===== config.mk =====
export PLATFORM = asap7
export DESIGN_NAME = host_cmd_tx
export DESIGN_NICKNAME = d
export VERILOG_FILES = /design/src/rtl/host_cmd_tx_pkg.sv /design/src/rtl/host_cmd_tx_ser.sv /design/src/rtl/host_cmd_tx.sv
export SDC_FILE = /design/constraint.sdc
export NUM_CORES = 1
export LEC_CHECK = 0
export ABC_AREA = 1
export BUFFER_PORTS_ARGS = -buffer_cell BUFx2_ASAP7_75t_R
export CAP_MARGIN = 20
export CORE_MARGIN = 1
export CORE_UTILIZATION = 45
export CORNER = WC
export CTS_CLUSTER_DIAMETER = 30
export DETAILED_ROUTE_END_ITERATION = 7
export PLACE_DENSITY = 0.67
export SYNTH_ARGS = -nofsm -noshare
export SYNTH_HDL_FRONTEND = slang
export SYNTH_HIERARCHICAL = 1
export SYNTH_MINIMUM_KEEP_SIZE = 0
export SYNTH_SLANG_ARGS = --single-unit
export TNS_END_PERCENT = 1

===== constraint.sdc =====
# times in ps, capacitances in fF
create_clock -name CLK -period 520 [get_ports CLK]
set_clock_uncertainty 20 [all_clocks]
set_input_delay 156 -clock CLK [delete_from_list [all_inputs] [get_ports CLK]]
set_output_delay 156 -clock CLK [all_outputs]
set_load 3 [all_outputs]

===== src/rtl/host_cmd_tx_pkg.sv =====
// Shared definitions for the host command transmitter: opcodes, command
// encodings, serializer FSM states and per-command byte counts.
package host_cmd_tx_pkg;

    localparam logic [7:0] OPC_RF_WR   = 8'hAA;
    localparam logic [7:0] OPC_RF_RD   = 8'hBB;
    localparam logic [7:0] OPC_ALU_OP  = 8'hCC;
    localparam logic [7:0] OPC_ALU_NOP = 8'hDD;

    typedef enum logic [1:0] {
        CMD_RF_WR   = 2'd0,
        CMD_RF_RD   = 2'd1,
        CMD_ALU_OP  = 2'd2,
        CMD_ALU_NOP = 2'd3
    } cmd_type_e;

    typedef enum logic [2:0] {
        ST_IDLE,
        ST_START,
        ST_DATA,
        ST_PARITY,
        ST_STOP,
        ST_GAP
    } tx_state_e;

    // Bytes on the line per command type, indexed by cmd_type_e.
    localparam logic [2:0] CMD_BYTES [4] = '{3'd3, 3'd2, 3'd4, 3'd2};

    function automatic logic [1:0] last_byte_idx(input cmd_type_e t);
        return 2'(CMD_BYTES[t] - 3'd1);
    endfunction

endpackage


===== src/rtl/host_cmd_tx_ser.sv =====
// uart_frame_ser: one byte -> start/data/[parity]/stop/gap frame, each bit
// PRESCALE clocks. Parity bit present only with HOST_CMD_TX_PAR_EN defined.
module uart_frame_ser
    import host_cmd_tx_pkg::*;
#(
    parameter int DATA_WIDTH = 8,
    parameter int PRESCALE   = 32,
    parameter int GAP_BITS   = 1,
    parameter int PAR_TYPE   = 0
) (
    input  logic                  clk_i,
    input  logic                  rst_ni,
    input  logic                  start_i,
    input  logic [DATA_WIDTH-1:0] byte_i,
    input  logic                  more_i,
    output logic                  tx_o,
    output logic                  idle_o,
    output logic                  frame_end_o
);

    localparam logic [7:0] PRE_LAST  = 8'(PRESCALE - 1);
    localparam logic [7:0] DATA_LAST = 8'(DATA_WIDTH - 1);
    localparam logic [7:0] GAP_LAST  = 8'(GAP_BITS - 1);
    localparam logic       PAR_ODD   = (PAR_TYPE != 0);

    tx_state_e             state_q, state_d;
    logic [7:0]            pre_q, pre_d;
    logic [7:0]            bit_q, bit_d;
    logic [DATA_WIDTH-1:0] shift_q, shift_d;
    logic                  par_q, par_d;
    logic                  tx_q, tx_d;
    logic                  tick;
    logic                  frame_end;

    assign tick = (pre_q == PRE_LAST);

    always_comb begin
        state_d   = state_q;
        pre_d     = tick ? 8'd0 : pre_q + 8'd1;
        bit_d     = bit_q;
        shift_d   = shift_q;
        par_d     = par_q;
        frame_end = 1'b0;
        tx_d      = 1'b1;
        case (state_q)
            ST_IDLE: begin
                pre_d = 8'd0;
                if (start_i) state_d = ST_START;
            end
            // Byte is sampled at the end of the start bit, so the sequencer
            // can advance its index on the same edge a frame finishes.
            ST_START: if (tick) begin
                shift_d = byte_i;
                par_d   = (^byte_i) ^ PAR_ODD;
                bit_d   = 8'd0;
                state_d = ST_DATA;
            end
            ST_DATA: if (tick) begin
                if (bit_q == DATA_LAST) begin
                    bit_d = 8'd0;
`ifdef HOST_CMD_TX_PAR_EN
                    state_d = ST_PARITY;
`else
                    state_d = ST_STOP;
`endif
                end else begin
                    bit_d   = bit_q + 8'd1;
                    shift_d = shift_q >> 1;
                end
            end
            ST_PARITY: if (tick) state_d = ST_STOP;
            ST_STOP: if (tick) begin
                if (GAP_BITS == 0) begin
                    frame_end = 1'b1;
                    state_d   = more_i ? ST_START : ST_IDLE;
                end else begin
                    state_d = ST_GAP;
                end
            end
            ST_GAP: if (tick) begin
                if (bit_q == GAP_LAST) begin
                    frame_end = 1'b1;
                    bit_d     = 8'd0;
                    state_d   = more_i ? ST_START : ST_IDLE;
                end else begin
                    bit_d = bit_q + 8'd1;
                end
            end
            default: state_d = ST_IDLE;
        endcase
        case (state_d)
            ST_START:  tx_d = 1'b0;
            ST_DATA:   tx_d = shift_d[0];
            ST_PARITY: tx_d = par_d;
            default:   tx_d = 1'b1;
        endcase
    end

    always_ff @(posedge clk_i or negedge rst_ni) begin
        if (!rst_ni) begin
            state_q <= ST_IDLE;
            pre_q   <= 8'd0;
            bit_q   <= 8'd0;
            shift_q <= '0;
            par_q   <= 1'b0;
            tx_q    <= 1'b1;
        end else begin
            state_q <= state_d;
            pre_q   <= pre_d;
            bit_q   <= bit_d;
            shift_q <= shift_d;
            par_q   <= par_d;
            tx_q    <= tx_d;
        end
    end

    assign tx_o        = tx_q;
    assign idle_o      = (state_q == ST_IDLE);
    assign frame_end_o = frame_end;

endmodule


===== src/rtl/host_cmd_tx.sv =====
// Host command transmitter: captures a command, expands it into opcode and
// operand bytes and streams them as UART frames. Build macro: HOST_CMD_TX_PAR_EN.
module host_cmd_tx
    import host_cmd_tx_pkg::*;
#(
    parameter int DATA_WIDTH = 8,
    parameter int PRESCALE   = 32,
    parameter int GAP_BITS   = 1,
    parameter int PAR_TYPE   = 0
) (
    input  logic                  CLK,
    input  logic                  RST,
    input  logic                  cmd_valid,
    output logic                  cmd_ready,
    input  logic [1:0]            cmd_type,
    input  logic [DATA_WIDTH-1:0] cmd_addr,
    input  logic [DATA_WIDTH-1:0] cmd_data_a,
    input  logic [DATA_WIDTH-1:0] cmd_data_b,
    input  logic [3:0]            cmd_fun,
    output logic                  tx_out,
    output logic                  busy,
    output logic                  cmd_done
);

    logic                  ready_en_q;
    logic [1:0]            idx_q;
    logic [1:0]            last_q;
    logic [DATA_WIDTH-1:0] byte_q    [4];
    logic [DATA_WIDTH-1:0] load_byte [4];
    logic [DATA_WIDTH-1:0] fun_ext;
    logic                  accept;
    logic                  more;
    logic                  ser_idle;
    logic                  frame_end;

    assign fun_ext   = DATA_WIDTH'(cmd_fun);
    assign cmd_ready = ready_en_q & ser_idle;
    assign accept    = cmd_valid & cmd_ready;
    assign more      = (idx_q != last_q);
    assign busy      = ~ser_idle;
    assign cmd_done  = frame_end & ~more;

    always_comb begin
        for (int i = 0; i < 4; i++) load_byte[i] = '0;
        case (cmd_type_e'(cmd_type))
            CMD_RF_WR: begin
                load_byte[0] = DATA_WIDTH'(OPC_RF_WR);
                load_byte[1] = cmd_addr;
                load_byte[2] = cmd_data_a;
            end
            CMD_RF_RD: begin
                load_byte[0] = DATA_WIDTH'(OPC_RF_RD);
                load_byte[1] = cmd_addr;
            end
            CMD_ALU_OP: begin
                load_byte[0] = DATA_WIDTH'(OPC_ALU_OP);
                load_byte[1] = cmd_data_a;
                load_byte[2] = cmd_data_b;
                load_byte[3] = fun_ext;
            end
            CMD_ALU_NOP: begin
                load_byte[0] = DATA_WIDTH'(OPC_ALU_NOP);
                load_byte[1] = fun_ext;
            end
        endcase
    end

    // ready_en_q keeps cmd_ready low until the first edge out of reset.
    always_ff @(posedge CLK or negedge RST) begin
        if (!RST) begin
            ready_en_q <= 1'b0;
            idx_q      <= 2'd0;
            last_q     <= 2'd0;
            for (int i = 0; i < 4; i++) byte_q[i] <= '0;
        end else begin
            ready_en_q <= 1'b1;
            if (accept) begin
                idx_q  <= 2'd0;
                last_q <= last_byte_idx(cmd_type_e'(cmd_type));
                for (int i = 0; i < 4; i++) byte_q[i] <= load_byte[i];
            end else if (frame_end && more) begin
                idx_q <= idx_q + 2'd1;
            end
        end
    end

    uart_frame_ser #(
        .DATA_WIDTH (DATA_WIDTH),
        .PRESCALE   (PRESCALE),
        .GAP_BITS   (GAP_BITS),
        .PAR_TYPE   (PAR_TYPE)
    ) u_ser (
        .clk_i       (CLK),
        .rst_ni      (RST),
        .start_i     (accept),
        .byte_i      (byte_q[idx_q]),
        .more_i      (more),
        .tx_o        (tx_out),
        .idle_o      (ser_idle),
        .frame_end_o (frame_end)
    );

endmodule


===== asap7_excerpts/config.mk =====
# From asap7/config.mk (excerpt)
# The design's config.mk overrides what is set with ?=.
export DONT_USE_CELLS          = *x1p*_ASAP7* *xp*_ASAP7*
export DONT_USE_CELLS          += SDF* ICG*
export IO_PLACER_H             ?= M4
export IO_PLACER_V             ?= M5
export PLACE_DENSITY ?= 0.60
export MIN_ROUTING_LAYER       ?= M2
export MIN_CLK_ROUTING_LAYER   ?= M4
export MAX_ROUTING_LAYER       ?= M7

===== asap7_excerpts/tech.lef =====
# From asap7/lef/asap7_tech_1x_201209.lef (excerpt)
LAYER M2
  TYPE ROUTING ;
  DIRECTION HORIZONTAL ;
  WIDTH 0.018 ;
  PITCH 0.045 0.036 ;
END M2
LAYER M3
  TYPE ROUTING ;
  DIRECTION VERTICAL ;
  PITCH 0.036 ;
  WIDTH 0.018 ;
END M3
LAYER M4
  TYPE ROUTING ;
  DIRECTION HORIZONTAL ;
  PITCH 0.048 ;
  WIDTH 0.024 ;
END M4
LAYER M5
  TYPE ROUTING ;
  DIRECTION VERTICAL ;
  PITCH 0.048 ;
  WIDTH 0.024 ;
END M5
LAYER M6
  TYPE ROUTING ;
  DIRECTION HORIZONTAL ;
  PITCH 0.064 ;
  WIDTH 0.032 ;
END M6
LAYER M7
  TYPE ROUTING ;
  DIRECTION VERTICAL ;
  PITCH 0.064 ;
  WIDTH 0.032 ;
  TYPE ROUTING ;
  DIRECTION VERTICAL ;
END M7
# From asap7/lef/asap7sc7p5t_28_R_1x_220121a.lef (excerpt)
SITE asap7sc7p5t
  CLASS CORE ;
  SIZE 0.054 BY 0.270 ;
END asap7sc7p5t

===== asap7_excerpts/setRC.tcl =====
# From asap7/setRC.tcl (excerpt)
# kohm/um and fF/um, for estimates until the routed wires are extracted.
set_layer_rc -layer M2 -resistance 4.62311E-02 -capacitance 1.84542E-01
set_layer_rc -layer M3 -resistance 3.63251E-02 -capacitance 1.53955E-01
set_layer_rc -layer M4 -resistance 2.03083E-02 -capacitance 1.89434E-01
set_layer_rc -layer M5 -resistance 1.93005E-02 -capacitance 1.71593E-01
set_layer_rc -layer M6 -resistance 1.18619E-02 -capacitance 1.76146E-01
set_layer_rc -layer M7 -resistance 1.25311E-02 -capacitance 1.47030E-01
set_wire_rc -signal -resistance 3.23151E-02 -capacitance 1.73323E-01
set_wire_rc -clock -resistance 5.13971E-02 -capacitance 1.44549E-01

===== asap7_excerpts/cells.lib =====
/* An excerpt, not the whole library; the values are those that the flow read. Cells: for some kinds
   of gate, the type with the most total area after synthesis (run 1). Some cells of the worst setup
   path after synthesis (run 1) are included. Some of that path's arcs have their delay table, in
   full. Where several tables fit an arc's edges, the slowest sets its delay; tables that set no
   delay on this path are left out. Further tables are examples, with their first few index points
   only. Units and nominal conditions, the same in each file, are given once. Everything else is
   left out. */
/* asap7/lib/NLDM/asap7sc7p5t_AO_RVT_SS_nldm_211120.lib.gz */
library (asap7sc7p5t_AO_RVT_SS_nldm_211120) {
  delay_model : table_lookup;
  capacitive_load_unit (1,ff);
  leakage_power_unit : "1pW";
  time_unit : "1ps";
  voltage_unit : "1V";
  nom_temperature : 100;
  nom_voltage : 0.63;
  operating_conditions (PVT_0P63V_100C) {
    process : 1;
    temperature : 100;
    voltage : 0.63;
  }
  lu_table_template (delay_template_7x7_x1) {
    variable_1 : input_net_transition;
    variable_2 : total_output_net_capacitance;
  }
  cell (AOI21x1_ASAP7_75t_R) {
    area : 0.11664;
    pin (Y) {
      direction : output;
      function : "(!A1 * !B) + (!A2 * !B)";
      timing () {
        related_pin : "A1";
        timing_sense : negative_unate;
        timing_type : combinational;
        cell_fall (delay_template_7x7_x1) {
          index_1 ("5, 10, 20, 40, 80, 160, 320");
          index_2 ("0.36, 0.72, 1.44, 2.88, 5.76, 11.52, 23.04");
          values ( \
            "9.40709, 11.0413, 14.2591, 20.6166, 33.2281, 58.3377, 108.507", \
            "11.0285, 12.6618, 15.9026, 22.3608, 34.879, 59.9621, 110.098", \
            "14.0961, 15.9777, 19.2885, 25.5205, 38.274, 63.3401, 113.51", \
            "18.4353, 21.0085, 25.3524, 32.6028, 45.2972, 70.2686, 120.333", \
            "24.279, 27.6946, 33.7085, 43.4918, 59.0219, 84.4382, 133.883", \
            "32.2665, 36.8277, 44.8589, 58.2014, 79.2388, 111.276, 161.906", \
            "43.0923, 49.2941, 59.9585, 77.8291, 106.349, 150.086, 216.06" \
          );
        }
      }
    }
    pin (A1) {
      direction : input;
      capacitance : 1.02945;
    }
    pin (A2) {
      direction : input;
      capacitance : 0.885352;
    }
    pin (B) {
      direction : input;
      capacitance : 1.06635;
    }
  }
}
/* asap7/lib/NLDM/asap7sc7p5t_OA_RVT_SS_nldm_211120.lib.gz */
library (asap7sc7p5t_OA_RVT_SS_nldm_211120) {
  cell (OAI21x1_ASAP7_75t_R) {
    area : 0.11664;
    leakage_power () {
      value : 1909.21;
    }
    pin (Y) {
      direction : output;
      function : "(!A1 * !A2) + (!B)";
    }
    pin (A1) {
      direction : input;
      capacitance : 1.02824;
    }
    pin (A2) {
      direction : input;
      capacitance : 0.874367;
    }
    pin (B) {
      direction : input;
      capacitance : 1.16756;
    }
  }
}
/* asap7/lib/NLDM/asap7sc7p5t_SEQ_RVT_SS_nldm_220123.lib */
library (asap7sc7p5t_SEQ_RVT_SS_nldm_220123) {
  power_lut_template (passive_power_template_7x1) {
    variable_1 : input_transition_time;
  }
  cell (DFFASRHQNx1_ASAP7_75t_R) {
    area : 0.37908;
    leakage_power () {
      value : 4004.39;
    }
    pin (QN) {
      direction : output;
      function : "IQN";
    }
    pin (CLK) {
      direction : input;
      capacitance : 0.433982;
      internal_power () {
        when : "(!D * !RESETN * !SETN * !QN)";
        rise_power (passive_power_template_7x1) {
          index_1 ("5, 10, 20");
          values ( \
            "0.212268, 0.210696, 0.208206" \
          );
        }
      }
    }
    pin (D) {
      direction : input;
      capacitance : 0.527811;
    }
    pin (RESETN) {
      direction : input;
      capacitance : 0.704025;
    }
    pin (SETN) {
      direction : input;
      capacitance : 1.02641;
    }
    ff (IQN,IQNN) {
      clear : "!SETN";
      clocked_on : "CLK";
      next_state : "!D";
      preset : "!RESETN";
    }
  }
}
/* asap7/lib/NLDM/asap7sc7p5t_SIMPLE_RVT_SS_nldm_211120.lib.gz */
library (asap7sc7p5t_SIMPLE_RVT_SS_nldm_211120) {
  lu_table_template (delay_template_7x7_x1) {
    variable_1 : input_net_transition;
    variable_2 : total_output_net_capacitance;
  }
  power_lut_template (power_template_7x7_x1) {
    variable_1 : input_transition_time;
    variable_2 : total_output_net_capacitance;
  }
  cell (AND3x1_ASAP7_75t_R) {
    area : 0.08748;
    leakage_power () {
      value : 1507.8;
    }
    pin (Y) {
      direction : output;
      function : "(A * B * C)";
    }
    pin (A) {
      direction : input;
      capacitance : 0.548668;
    }
    pin (B) {
      direction : input;
      capacitance : 0.511133;
    }
    pin (C) {
      direction : input;
      capacitance : 0.510343;
    }
  }
  cell (NAND2x1_ASAP7_75t_R) {
    area : 0.08748;
    leakage_power () {
      value : 1019.9;
    }
    pin (Y) {
      direction : output;
      function : "(!A) + (!B)";
    }
    pin (A) {
      direction : input;
      capacitance : 0.924899;
    }
    pin (B) {
      direction : input;
      capacitance : 0.924444;
    }
  }
  cell (NAND2x2_ASAP7_75t_R) {
    area : 0.1458;
    pin (Y) {
      direction : output;
      function : "(!A) + (!B)";
      timing () {
        related_pin : "A";
        timing_sense : negative_unate;
        timing_type : combinational;
        cell_rise (delay_template_7x7_x1) {
          index_1 ("5, 10, 20, 40, 80, 160, 320");
          index_2 ("1.44, 2.88, 5.76, 11.52, 23.04, 46.08, 92.16");
          values ( \
            "14.9788, 19.7408, 29.1277, 47.7103, 84.7072, 158.603, 306.278", \
            "16.5753, 21.4107, 30.8339, 49.3791, 86.3602, 160.253, 307.951", \
            "20.1572, 24.9434, 34.3372, 53.0471, 89.985, 163.855, 311.448", \
            "26.9107, 32.4294, 42.0363, 60.6491, 97.5008, 171.612, 319.225", \
            "36.1558, 43.7543, 56.1302, 75.4847, 112.696, 186.399, 333.479", \
            "49.1824, 59.5327, 76.3554, 102.763, 143.117, 216.346, 364.073", \
            "67.3829, 81.1114, 104.489, 140.432, 195.75, 278.498, 424.51" \
          );
        }
      }
    }
    pin (A) {
      direction : input;
      capacitance : 1.79122;
    }
    pin (B) {
      direction : input;
      capacitance : 1.91095;
    }
  }
  cell (NOR2x1_ASAP7_75t_R) {
    area : 0.08748;
    leakage_power () {
      value : 1352.53;
    }
    pin (Y) {
      direction : output;
      function : "(!A * !B)";
      internal_power () {
        related_pin : "B";
        rise_power (power_template_7x7_x1) {
          index_1 ("5, 10");
          index_2 ("0.72, 1.44");
          values ( \
            "0.179063, 0.181669", \
            "0.174262, 0.177388" \
          );
        }
      }
    }
    pin (A) {
      direction : input;
      capacitance : 0.940205;
    }
    pin (B) {
      direction : input;
      capacitance : 0.955654;
    }
  }
  cell (XOR2x2_ASAP7_75t_R) {
    area : 0.16038;
    pin (Y) {
      direction : output;
      function : "(A * !B) + (!A * B)";
      timing () {
        related_pin : "B";
        timing_sense : negative_unate;
        timing_type : combinational;
        when : "A";
        cell_fall (delay_template_7x7_x1) {
          index_1 ("5, 10, 20, 40, 80, 160, 320");
          index_2 ("1.44, 2.88, 5.76, 11.52, 23.04, 46.08, 92.16");
          values ( \
            "39.3774, 43.9025, 51.6614, 65.996, 94.0405, 149.886, 261.396", \
            "40.7506, 45.2724, 53.0292, 67.3679, 95.4124, 151.252, 262.77", \
            "43.2562, 47.7853, 55.5513, 69.8737, 97.9215, 153.763, 265.254", \
            "47.7712, 52.3028, 60.0589, 74.4023, 102.441, 158.285, 269.786", \
            "54.2349, 58.7731, 66.5365, 80.9101, 108.95, 164.77, 276.275", \
            "63.1354, 67.7019, 75.5035, 89.8817, 117.929, 173.751, 285.269", \
            "74.762, 79.3953, 87.266, 101.691, 129.743, 185.655, 297.104" \
          );
        }
      }
    }
    pin (A) {
      direction : input;
      capacitance : 0.847255;
    }
    pin (B) {
      direction : input;
      capacitance : 0.901156;
    }
  }
}

Word level (Yosys, flattened, before mapping)
Index checks and enable logic that the tools add are counted.
W data, S select, Z words.
{ "classes": {"n_div": 0, "reduce_logical": 10, "mul": 0, "n_eq_ne": 18, "n_lt_le_gt_ge": 2, "bitwise": 7, "shift": 0, "n_addsub": 4, "mux": 39} }
{ "ops": {"columns": ["operator", "n"], "rows": [
  ["$mux W8", 12],
  ["$pmux W16 S4", 1],
  ["$pmux W8 S2", 2],
  ["$mux W3", 8],
  ["$pmux W8 S3", 1],
  ["$pmux W3 S6", 1],
  ["$add A8 B1 Y8 const B", 2],
  ["$bmux W8 S2", 1],
  ["$eq A3 B2 Y1 const B", 4],
  ["$eq A8 B3 Y1 const B", 1],
  ["$eq A8 B5 Y1 const B", 1],
  ["$logic_not A8 Y1", 1],
  ["$mux W2", 4],
  ["$reduce_and A4 Y1", 2],
  ["$reduce_xor A8 Y1", 1],
  ["$bmux W3 S2", 1],
  ["$eq A3 B1 Y1 const B", 2],
  ["$eq A3 B3 Y1 const B", 2],
  ["$ge A3 B3 Y1 const B", 2],
  ["$mux W1", 6],
  ["$ne A2 B1 Y1 const B", 3],
  ["$not A2 Y3", 2],
  ["$eq A2 B2 Y1 const B", 2],
  ["$mux W4", 1],
  ["other kinds (13)", 17]
]} }
{ "word_totals": {"inputBits": 33, "ff_bits": 66, "n_memories": 0, "out_inout_bits": 4, "elab_cells": 94, "mem_bits_ro": 0, "latch_bits": 0, "ramBits": 0} }

Logic depth before layout (Yosys ltp)
Gate-level depths: netlist (run 1).
{ "depth": {"word_depth": 8, "mapped_depth": 11, "ltp_nobuf": 11} }

Hierarchy
Netlist (run 1), hierarchy kept.
{ "by_module_without_submodules": {"columns": ["mod", "seq_area_each_um2", "area_each_um2", "n_inst", "cells_each"], "rows": [
  ["uart_frame_ser", 10.993, 29.218, 1, 207],
  ["host_cmd_tx", 10.993, 27.469, 1, 195]
]} }

Worst setup path before layout (run 1)
No wires, ideal clock.
{ "synth_path": {"path_kind": "register to register", "from": "register idx_q[0]", "to": "register u_ser.tx_q, in the netlist u_ser/tx_o", "required_ps": 464.4, "path_buffers": 0, "setup_ps": 35.6, "t_arrival_ps": 475.4, "slack_ps": -11.0, "path_stages_with_launch": 12, "period_less_slack_ps": 531.0, "cell_sequence": "DFFASRHQNx1 -> INVx1 -> NAND2x2 -> NOR2x1 -> NOR2x1 -> OAI21x1 -> XOR2x2 -> XOR2x2 -> XOR2x2 -> OAI21x1 -> AOI21x1 -> NAND2x2"} }
{ "synth_between": {"elab_chain_cells": 8, "word_cells_on_any_way": 18, "classes_between": "eq/ne: 4; mux: 12; bitwise: 1; reduce/logical: 1"} }
{ "synth_rtl": {"columns": ["element", "line", "text"], "rows": [
  ["from (decl)", "host_cmd_tx.sv:26", "logic [1:0] idx_q;"],
  ["from (signal assigned)", "host_cmd_tx.sv:82", "idx_q <= idx_q + 2'd1;"],
  ["$not A2 Y3 (not written as such)", "host_cmd_tx.sv:96", ".byte_i (byte_q[idx_q]),"],
  ["$bmux W8 S2", "host_cmd_tx.sv:96", null],
  ["$mux W8 (not written as such) (2 in a row)", "host_cmd_tx.sv:96", null],
  ["$reduce_xor A8 Y1", "host_cmd_tx_ser.sv:54", "par_d = (^byte_i) ^ PAR_ODD;"],
  ["$mux W1", "host_cmd_tx_ser.sv:52", "ST_START: if (tick) begin"],
  ["$mux W1", "host_cmd_tx_ser.sv:45", "case (state_q)"],
  ["named net u_ser.par_d", "host_cmd_tx_ser.sv:30", "logic par_q, par_d;"],
  ["$pmux W1 S3", "host_cmd_tx_ser.sv:91", "case (state_d)"],
  ["named net u_ser.tx_d", "host_cmd_tx_ser.sv:31", "logic tx_q, tx_d;"],
  ["to (signal assigned)", "host_cmd_tx_ser.sv:113", "tx_q <= tx_d;"],
  ["to (decl)", "host_cmd_tx_ser.sv:31", null]
]} }
The timed path passes the listed nets, and every way through them passes these cells. The select of a mux whose other input is x is not followed.
A chain may end at the register's enable or synchronous reset.

Final worst setup path (run 1)
{ "layout_path": {"from": "register u_ser.bit_q[0]", "to": "output cmd_done"} }
{ "layout_between": {"elab_chain_cells": 5} }
{ "layout_rtl": {"columns": ["element", "line", "text"], "rows": [
  ["from (decl)", "host_cmd_tx_ser.sv:28", "logic [7:0] bit_q, bit_d;"],
  ["from (signal assigned)", "host_cmd_tx_ser.sv:110", "bit_q <= bit_d;"],
  ["$logic_not A8 Y1", "host_cmd_tx_ser.sv:81", "if (bit_q == GAP_LAST) begin"],
  ["$mux W1", "host_cmd_tx_ser.sv:81", null],
  ["$mux W1", "host_cmd_tx_ser.sv:80", "ST_GAP: if (tick) begin"],
  ["$mux W1", "host_cmd_tx_ser.sv:45", null],
  ["named net frame_end", "host_cmd_tx.sv:34", "logic frame_end;"],
  ["$and A1 B1 Y1", "host_cmd_tx.sv:41", "assign cmd_done = frame_end & ~more;"],
  ["to (decl)", "host_cmd_tx.sv:22", "output logic cmd_done"]
]} }
The timed path passes the listed nets, and every way through them passes these cells.

The excerpt's cells in the synthesized netlist (run 1)
{ "synth_cell_usage": {"columns": ["cell_type", "n", "area_um2"], "rows": [
  ["DFFASRHQNx1", 58, 21.987],
  ["NOR2x1", 43, 3.762],
  ["OAI21x1", 32, 3.732],
  ["NAND2x1", 34, 2.974],
  ["AND3x1", 27, 2.362],
  ["AOI21x1", 18, 2.100],
  ["XOR2x2", 10, 1.604],
  ["NAND2x2", 8, 1.166],
  ["other types (35)", 172, 17.000],
  ["all cells", 402, 56.687]
]} }

Cell delays on the worst setup path before layout (run 1)
No wires, ideal clock.
{ "synth_launch": {"path_kind": "register to register", "launch_clk_at_ps": 0.0} }
{ "synth_arcs": {"columns": ["cell_type", "arc", "edges", "input_slew_ps", "fanout", "load_fF", "cell_delay_ps", "out_arrival_ps"], "rows": [
  ["DFFASRHQNx1", "CLK to QN", "rise to rise", 0.0, 5, 3.36, 98.9, 98.9],
  ["INVx1", "A to Y", "rise to fall", 68.6, 5, 4.00, 47.0, 145.8],
  ["NAND2x2", "B to Y", "fall to rise", 53.5, 8, 7.20, 48.8, 194.6],
  ["NOR2x1", "B to Y", "rise to fall", 64.1, 1, 0.94, 27.0, 221.6],
  ["NOR2x1", "A to Y", "fall to rise", 26.1, 1, 1.17, 22.7, 244.3],
  ["OAI21x1", "B to Y", "rise to fall", 25.5, 2, 2.58, 26.5, 270.8],
  ["XOR2x2", "A to Y", "fall to fall", 33.5, 1, 0.89, 46.2, 317.1],
  ["XOR2x2", "B to Y", "fall to rise", 16.1, 1, 0.90, 49.7, 366.7],
  ["XOR2x2", "B to Y", "rise to fall", 16.4, 1, 0.87, 40.6, 407.3],
  ["OAI21x1", "A2 to Y", "fall to rise", 16.0, 2, 1.55, 23.2, 430.5],
  ["AOI21x1", "A1 to Y", "rise to fall", 34.2, 1, 1.73, 25.0, 455.5],
  ["NAND2x2", "A to Y", "fall to rise", 28.7, 1, 0.53, 19.9, 475.4]
]} }
{ "synth_path_end": {"t_arrival_ps": 475.4, "required_ps": 464.4, "slack_ps": -11.0} }

==> flow_metrics.env, run 1 <==
export IMPL_die_height_um=13.2
export IMPL_core_region_area_um2=124
export IMPL_worst_setup_path_type="reg2out"
export IMPL_slew_headroom_pct=52.3
export IMPL_postSynth_topFlopCell="DFFASRHQNx1_ASAP7_75t_R"
export IMPL_clkPwrFrac_pct=48.0
export IMPL_yosys_area_top_type="DFFASRHQNx1_ASAP7_75t_R"
export IMPL_crit_fanout=2
export IMPL_effective_utilization_at_floorplan_pct=45.8
export IMPL_cts_tree="built"
export IMPL_grt_start_max_net_pins=26
export IMPL_synthesis_area_per_instance_um2=0.141
export IMPL_status="finished, violations left"
export IMPL_power_frac_seq_pct=43.3
export IMPL_setup_repair_after_global_routing_missed_its_margin="yes"
export IMPL_setup_violations=3
export IMPL_critPathArrivalTime_ps=406
export IMPL_most_numerous_cell_types_in_the_synthesized_netlist="DFFASRHQNx1_ASAP7_75t_R, NOR2x1_ASAP7_75t_R, INVx1_ASAP7_75t_R"
export IMPL_max_clock_path_buffers=2
export IMPL_postSynthCellCount=402
export IMPL_totalWireLength_um=999
export IMPL_data_required_time_of_the_worst_path_ps=344
export IMPL_insertion_delay_ps=89
export IMPL_dp_hpwl_um=790
export IMPL_critPathLaunchType="flip-flop"
export IMPL_regToRegStartpoint="idx_q[0]"
export IMPL_synth_lib_cells_used_distinct=43
export IMPL_max_clock_freq_mhz=1720
export IMPL_multi_input_area_um2=29.9
export IMPL_antenna_cells_inserted=0
export IMPL_total_of_max_cap_violations=0
export IMPL_synth_yosys_seq_area_share_pct=38.8
export IMPL_wl_per_cell_um=1.63
export IMPL_total_switching_power_uw=46.5
export IMPL_row_count=41
export IMPL_cellPowerDensity_nw_per_um2=2570
export IMPL_design_die_area_um2=175
export IMPL_fin_hold_ws_ps=54.7
export IMPL_final_min_period_over_clock_period_pct=112
export IMPL_cts_hold_repair_buffers=0
export IMPL_port_buffer_count=36
export IMPL_cp_end_kind="output pin"
export IMPL_overall_via_count_from_detail_route=3759
export IMPL_synth_seq_cells=58
export IMPL_drive_above_1_share_pct=33.0
export IMPL_top_level_port_count=37
export IMPL_pwr_share_comb_pct=8.6
export IMPL_static_leakage_power_uw=0.833
export IMPL_seqCellArea_um2=22.0
export IMPL_timing_final_max_slew_violations=0
export IMPL_drc_errors=0
export IMPL_synthMostInstantiatedCell="DFFASRHQNx1_ASAP7_75t_R"
export IMPL_violations_in_the_final_reports="setup timing"
export IMPL_clkSlewWorstSetupHoldPaths_ps=30
export IMPL_drt_pre_antenna_iters=3
export IMPL_synth_area_leaders="DFFASRHQNx1_ASAP7_75t_R, NOR2x1_ASAP7_75t_R, OAI21x1_ASAP7_75t_R, NAND2x1_ASAP7_75t_R, AND3x1_ASAP7_75t_R"
export IMPL_clockRootBuffer="BUFx4_ASAP7_75t_R"
export IMPL_yosysTopAreaCellShare_pct=38.8
export IMPL_first_global_vias=3480
export IMPL_grtUsageTotal_pct=7.39
export IMPL_crit_reg2reg_capture="u_ser/tx_o"
export IMPL_die_w_um=13.2
export IMPL_layout_filler_cells=664
export IMPL_detail_route_antenna_nets=0
export IMPL_pre_cts_ws_ps=-10.4
export IMPL_avgViaCountPerCell=6.13
export IMPL_max_slew_worst_pin_slew_ps=153
export IMPL_ys_async_sr_fraction_pct=100
export IMPL_cts_htree_levels=3
export IMPL_synth_warning_count=33
export IMPL_finalWeightedCongestion=0.545
export IMPL_grt_pass1_wl_um=1660
export IMPL_post_route_min_period_ps=582
export IMPL_irDropWorstVdd_mv=1.16
export IMPL_fin_total_pwr_uw=171
export IMPL_hold_path_class="in2async"
export IMPL_flow_area_growth_from_synthesis_pct=17.6
export IMPL_detail_route_iter0_violations=95
export IMPL_final_setup_worst_slack_ps=-62.5
export IMPL_worst_r2r_path_depth=11
export IMPL_number_of_clock_buffers_inserted_by_tritoncts=9
export IMPL_hold_viol=0
export IMPL_clock_sinks=58
export IMPL_final_nets=559
export IMPL_intPower_uw=124
export IMPL_netlist_area_um2=56.7
export IMPL_overflow=0
export IMPL_reg2reg_setup_slack_ps=-3
export IMPL_p_sw_share_pct=27.1
## logic make-up (layout without fill, tap and decap cells)
family / Yosys count / after routing / synth area share, %
AND/OR/NAND/NOR: 163 / 163 / 29.2
AO/OA/AOI/OAI: 99 / 99 / 20.0
buffers and inverters: 68 / 140 / 8.54
flip-flops: 58 / 58 / 38.8
XOR/XNOR: 12 / 12 / 3.40
other: 2 / 59 / 0.154
## registers in the layout, summed over array words and instances, names as in the netlist
signal,count
byte_q,24
u_ser/bit_q,8
u_ser/pre_q,8
u_ser/shift_q,8
u_ser/state_q,3
idx_q,2
last_q,2
ready_en_q,1
u_ser/par_q,1
u_ser/tx_o,1
## layout by cell type (no fill, tap or decap), drive strengths merged, types with 8 or more instances in the layout
cell type	instances
AOI22	8
NAND2	42
AND3	28
OAI21	32
TIEHI	59
OA21	8
AOI21	18
AO21	24
AND2	22
XOR2	10
NOR2	52
INV	54
BUF	86
DFFASRHQN	58
## routing by layer
layer | vias to the layer above | wire, µm | global-route usage, %
M1 | 1497 | - | -
M2 | 2105 | 436 | 18.1
M3 | 129 | 471 | 13.5
M4 | 28 | 59 | 2.24
M5 | 0 | 31 | 2.74
M6 | 0 | 0 | 0
M7 | - | 0 | 0
## worst max-delay path, stage by stage (launching register included)
cell                     delay [ps]
DFFASRHQNx1_ASAP7_75t_R          93
AND3x1_ASAP7_75t_R               42
AND5x1_ASAP7_75t_R               62
AND3x1_ASAP7_75t_R               47
INVx1_ASAP7_75t_R                18
NOR2x1_ASAP7_75t_R               20
BUFx3_ASAP7_75t_R                34
## power by group through the flow
stage,Sequential (µW),Combinational (µW),Clock (µW)
4_1_cts,74.2,14.7,83.5
3_5_place_dp,76.2,14.7,0
3_3_place_gp,76.2,14.6,0
5_1_grt,74.1,15.7,87.4
6_report,74.2,14.8,82.3
2_1_floorplan,76.3,8.12,0
## cell type report
| cell class | instances | area share, % |
|---|---|---|
| clock inverter | 1 | 0.109 |
| inverter | 53 | 4.00 |
| multi-input combinational | 274 | 44.9 |
| tap | 82 | 3.59 |
| sequential | 58 | 33.0 |
| timing repair buffer | 71 | 7.98 |
| clock buffer | 15 | 2.54 |
| tie | 59 | 3.87 |
## per-stage QoR
stage	instance area, µm²	utilization, %	setup TNS (ps)	std cells
2_1_floorplan	59.2	-	-1.83	459
3_3_place_gp	64.3	52.0	-3.49	592
3_5_place_dp	64.3	52.0	-10.4	592
4_1_cts	66.6	53.8	-93.6	612
5_1_grt	66.7	53.9	-138	613
6_report	66.7	53.9	-91.0	613
## timing repair
| item | 4_1_cts | 5_1_grt |
|---|---|---|
| setup buffers | 4 | 1 |
| pin swaps | 6 | 2 |
| resized for setup | 5 | 1 |
| setup endpoints to repair | 4 | 4 |
## worst max-delay path by stage
stage	startpoint	to	slack [ps]	depth (start not counted)
floorplan	idx_q[1]	u_ser/tx_o	-2	11
global placement	idx_q[0]	u_ser/tx_o	-3	10
detailed placement	idx_q[0]	u_ser/tx_o	-10	10
CTS	u_ser/bit_q[0]	cmd_done	-65	6
global route	u_ser/bit_q[0]	cmd_done	-81	6
finish	u_ser/bit_q[0]	cmd_done	-62	6
Note: power is estimated with default switching activity, not from simulation.
==> run 2: changes to the inputs <==
Settings changed: CORE_UTILIZATION 45 to 40, PLACE_DENSITY 0.67 to 0.66, SETUP_SLACK_MARGIN set to 40.0.
==> run 2 against run 1 <==
The flow still finishes with violations (setup timing). Design area increased by 1.6%. Clock power increased by 10%. Maximum frequency increased by 1.4%.
==> flow_metrics.env, run 2 (synthesized netlist as in run 1, its figures left out) <==
export IMPL_design_die_area_um2=193
export IMPL_effective_utilization_at_floorplan_pct=41.3
export IMPL_number_of_clock_buffers_inserted_by_tritoncts=9
export IMPL_setup_violations=3
export IMPL_irDropWorstVdd_mv=1.09
export IMPL_overflow=0
export IMPL_grt_start_max_net_pins=33
export IMPL_port_buffer_count=36
export IMPL_pwr_share_comb_pct=8.2
export IMPL_hold_path_class="in2async"
export IMPL_m4RoutedLength_um=75
export IMPL_totalWireLength_um=980
export IMPL_timing_critical_path_mode_cell="AND3x1_ASAP7_75t_R"
export IMPL_data_required_time_of_the_worst_path_ps=344
export IMPL_antenna_cells_inserted=0
export IMPL_die_height_um=13.9
export IMPL_intPower_uw=133
export IMPL_clkSlewWorstSetupHoldPaths_ps=28
export IMPL_detail_route_iter0_violations=38
export IMPL_most_common_cell_after_layout_fill_and_taps_aside="BUFx2_ASAP7_75t_R"
export IMPL_worst_r2r_path_depth=11
export IMPL_critPathLaunchType="flip-flop"
export IMPL_worst_setup_path_type="reg2out"
export IMPL_clock_sinks=58
export IMPL_first_global_vias=3609
export IMPL_wl_per_cell_um=1.58
export IMPL_row_count=43
export IMPL_largest_register="byte_q"
export IMPL_grt_pass1_wl_um=1680
export IMPL_power_frac_seq_pct=41.4
export IMPL_avgViaCountPerCell=5.98
export IMPL_final_setup_worst_slack_ps=-54.4
export IMPL_grtUsageTotal_pct=6.84
export IMPL_crit_fanout=2
export IMPL_final_min_period_over_clock_period_pct=110
export IMPL_timing_critical_path_slowest_cell_delay_ps=90
export IMPL_cts_tree="built"
export IMPL_crit_path_slowest_cell="DFFASRHQNx1_ASAP7_75t_R"
export IMPL_setup_repair_after_global_routing_missed_its_margin="yes"
export IMPL_max_clock_path_buffers=2
export IMPL_clockRootBuffer="BUFx4_ASAP7_75t_R"
export IMPL_cellPowerDensity_nw_per_um2=2650
export IMPL_critPathArrivalTime_ps=398
export IMPL_timing_final_max_slew_violations=0
export IMPL_finalWeightedCongestion=0.520
export IMPL_flow_area_growth_from_synthesis_pct=19.4
export IMPL_p_sw_share_pct=25.5
export IMPL_cts_htree_levels=3
export IMPL_detail_route_antenna_nets=0
export IMPL_overall_via_count_from_detail_route=3708
export IMPL_status="finished, violations left"
export IMPL_crit_reg2reg_capture="u_ser/tx_o"
export IMPL_cp_cell_sequence="AND3x1 > AND5x1 > AND3x1 > INVx1 > NOR2x1 > BUFx3"
export IMPL_layout_common_cells="BUFx2_ASAP7_75t_R, TIEHIx1_ASAP7_75t_R, DFFASRHQNx1_ASAP7_75t_R, NOR2x1_ASAP7_75t_R, INVx1_ASAP7_75t_R"
export IMPL_static_leakage_power_uw=0.872
export IMPL_dpl_cell_area_um2=64.6
export IMPL_hold_viol=0
export IMPL_fin_area_um2=67.7
export IMPL_detail_route_wirelength_m2_um=403
export IMPL_final_nets=564
export IMPL_cp_end_kind="output pin"
export IMPL_max_clock_freq_mhz=1740
export IMPL_post_route_min_period_ps=574
export IMPL_max_slew_worst_pin_slew_ps=151
export IMPL_m3WireLength_um=478
export IMPL_clkPwrFrac_pct=50.5
export IMPL_drc_errors=0
export IMPL_violations_in_the_final_reports="setup timing"
export IMPL_die_w_um=13.9
export IMPL_drive_above_1_share_pct=33.1
export IMPL_dp_hpwl_um=792
export IMPL_fin_total_pwr_uw=179
export IMPL_reg2reg_setup_slack_ps=6
export IMPL_regToRegStartpoint="idx_q[0]"
export IMPL_top_level_port_count=37
export IMPL_largest_reg_flops=24
export IMPL_slew_headroom_pct=52.9
export IMPL_core_region_area_um2=137
export IMPL_insertion_delay_ps=90
export IMPL_total_of_max_cap_violations=0
export IMPL_total_switching_power_uw=45.8
export IMPL_drt_pre_antenna_iters=3
## run 2: cell types whose count changed in the layout (fill, tap and decap cells not counted), sizes merged
| cell | delta |
|---|---|
| BUF | +4 |
| INV | -1 |
## run 2: critical path: cells and delay by family, from the launching register on
family | cells | cell delay (ps)
DFF | 1 | 90
and+or+nand+nor | 4 | 169
buffers and inverters | 2 | 50
## run 2: area by class of cell
class	count	area, µm²
clock buffers	14	1.91
well taps	86	2.51
repair buffers	76	6.12
tie cells	59	2.58
flip-flops and latches	58	22.0
fillers	729	69.6
inverters	53	2.71
multi-input cells	274	29.9
## run 2: worst max-delay path by stage
| stage | from | end | depth (start not counted) |
|---|---|---|---|
| 2_1_floorplan | idx_q[1] | u_ser/tx_o | 11 |
| 5_1_grt | u_ser/bit_q[0] | cmd_done | 6 |
| 4_1_cts | u_ser/bit_q[2] | cmd_done | 6 |
| 6_report | u_ser/bit_q[1] | cmd_done | 6 |
| 3_5_place_dp | idx_q[0] | u_ser/tx_o | 10 |
| 3_3_place_gp | idx_q[0] | u_ser/tx_o | 10 |
## run 2: routing by layer
| layer | track usage [%] | vias to the layer above | share of wire [%] |
|---|---|---|---|
| M5 | 2.44 | 0 | 2.3 |
| M7 | 0 | - | 0 |
| M6 | 0 | 0 | 0 |
| M2 | 15.6 | 2039 | 41 |
| M1 | - | 1505 | - |
| M3 | 13.3 | 144 | 49 |
| M4 | 2.34 | 20 | 7.7 |
## run 2: what timing repair did
item                       in CTS  in global routing
setup endpoints to repair       5                  6
pin swaps                      12                  3
setup buffers                   8                  3
gates resized for setup        15                  2
hold buffers                    0                  0
## run 2: per-stage QoR
stage | setup WS, ps | cells | utilization (%) | setup TNS (ps) | hold slack, ps
floorplan | -1.83 | 459 | - | -1.83 | 61.2
global placement | 3.92 | 595 | 47.0 | 0 | 65.4
detailed placement | 0.125 | 595 | 47.0 | 0 | 65.8
CTS | -61.8 | 617 | 49.1 | -94.0 | 58.7
global route | -76.7 | 620 | 49.3 | -149 | 59.1
finish | -54.4 | 620 | 49.3 | -79.6 | 61.8
## run 2: power groups by stage
stage               Clock, µW  Sequential (µW)  Combinational [µW]
finish                   90.6             74.2                14.6
global route             95.6             74.2                15.7
CTS                      91.8             74.2                14.6
detailed placement          0             76.2                14.6
global placement            0             76.2                14.5
floorplan                   0             76.3                8.12
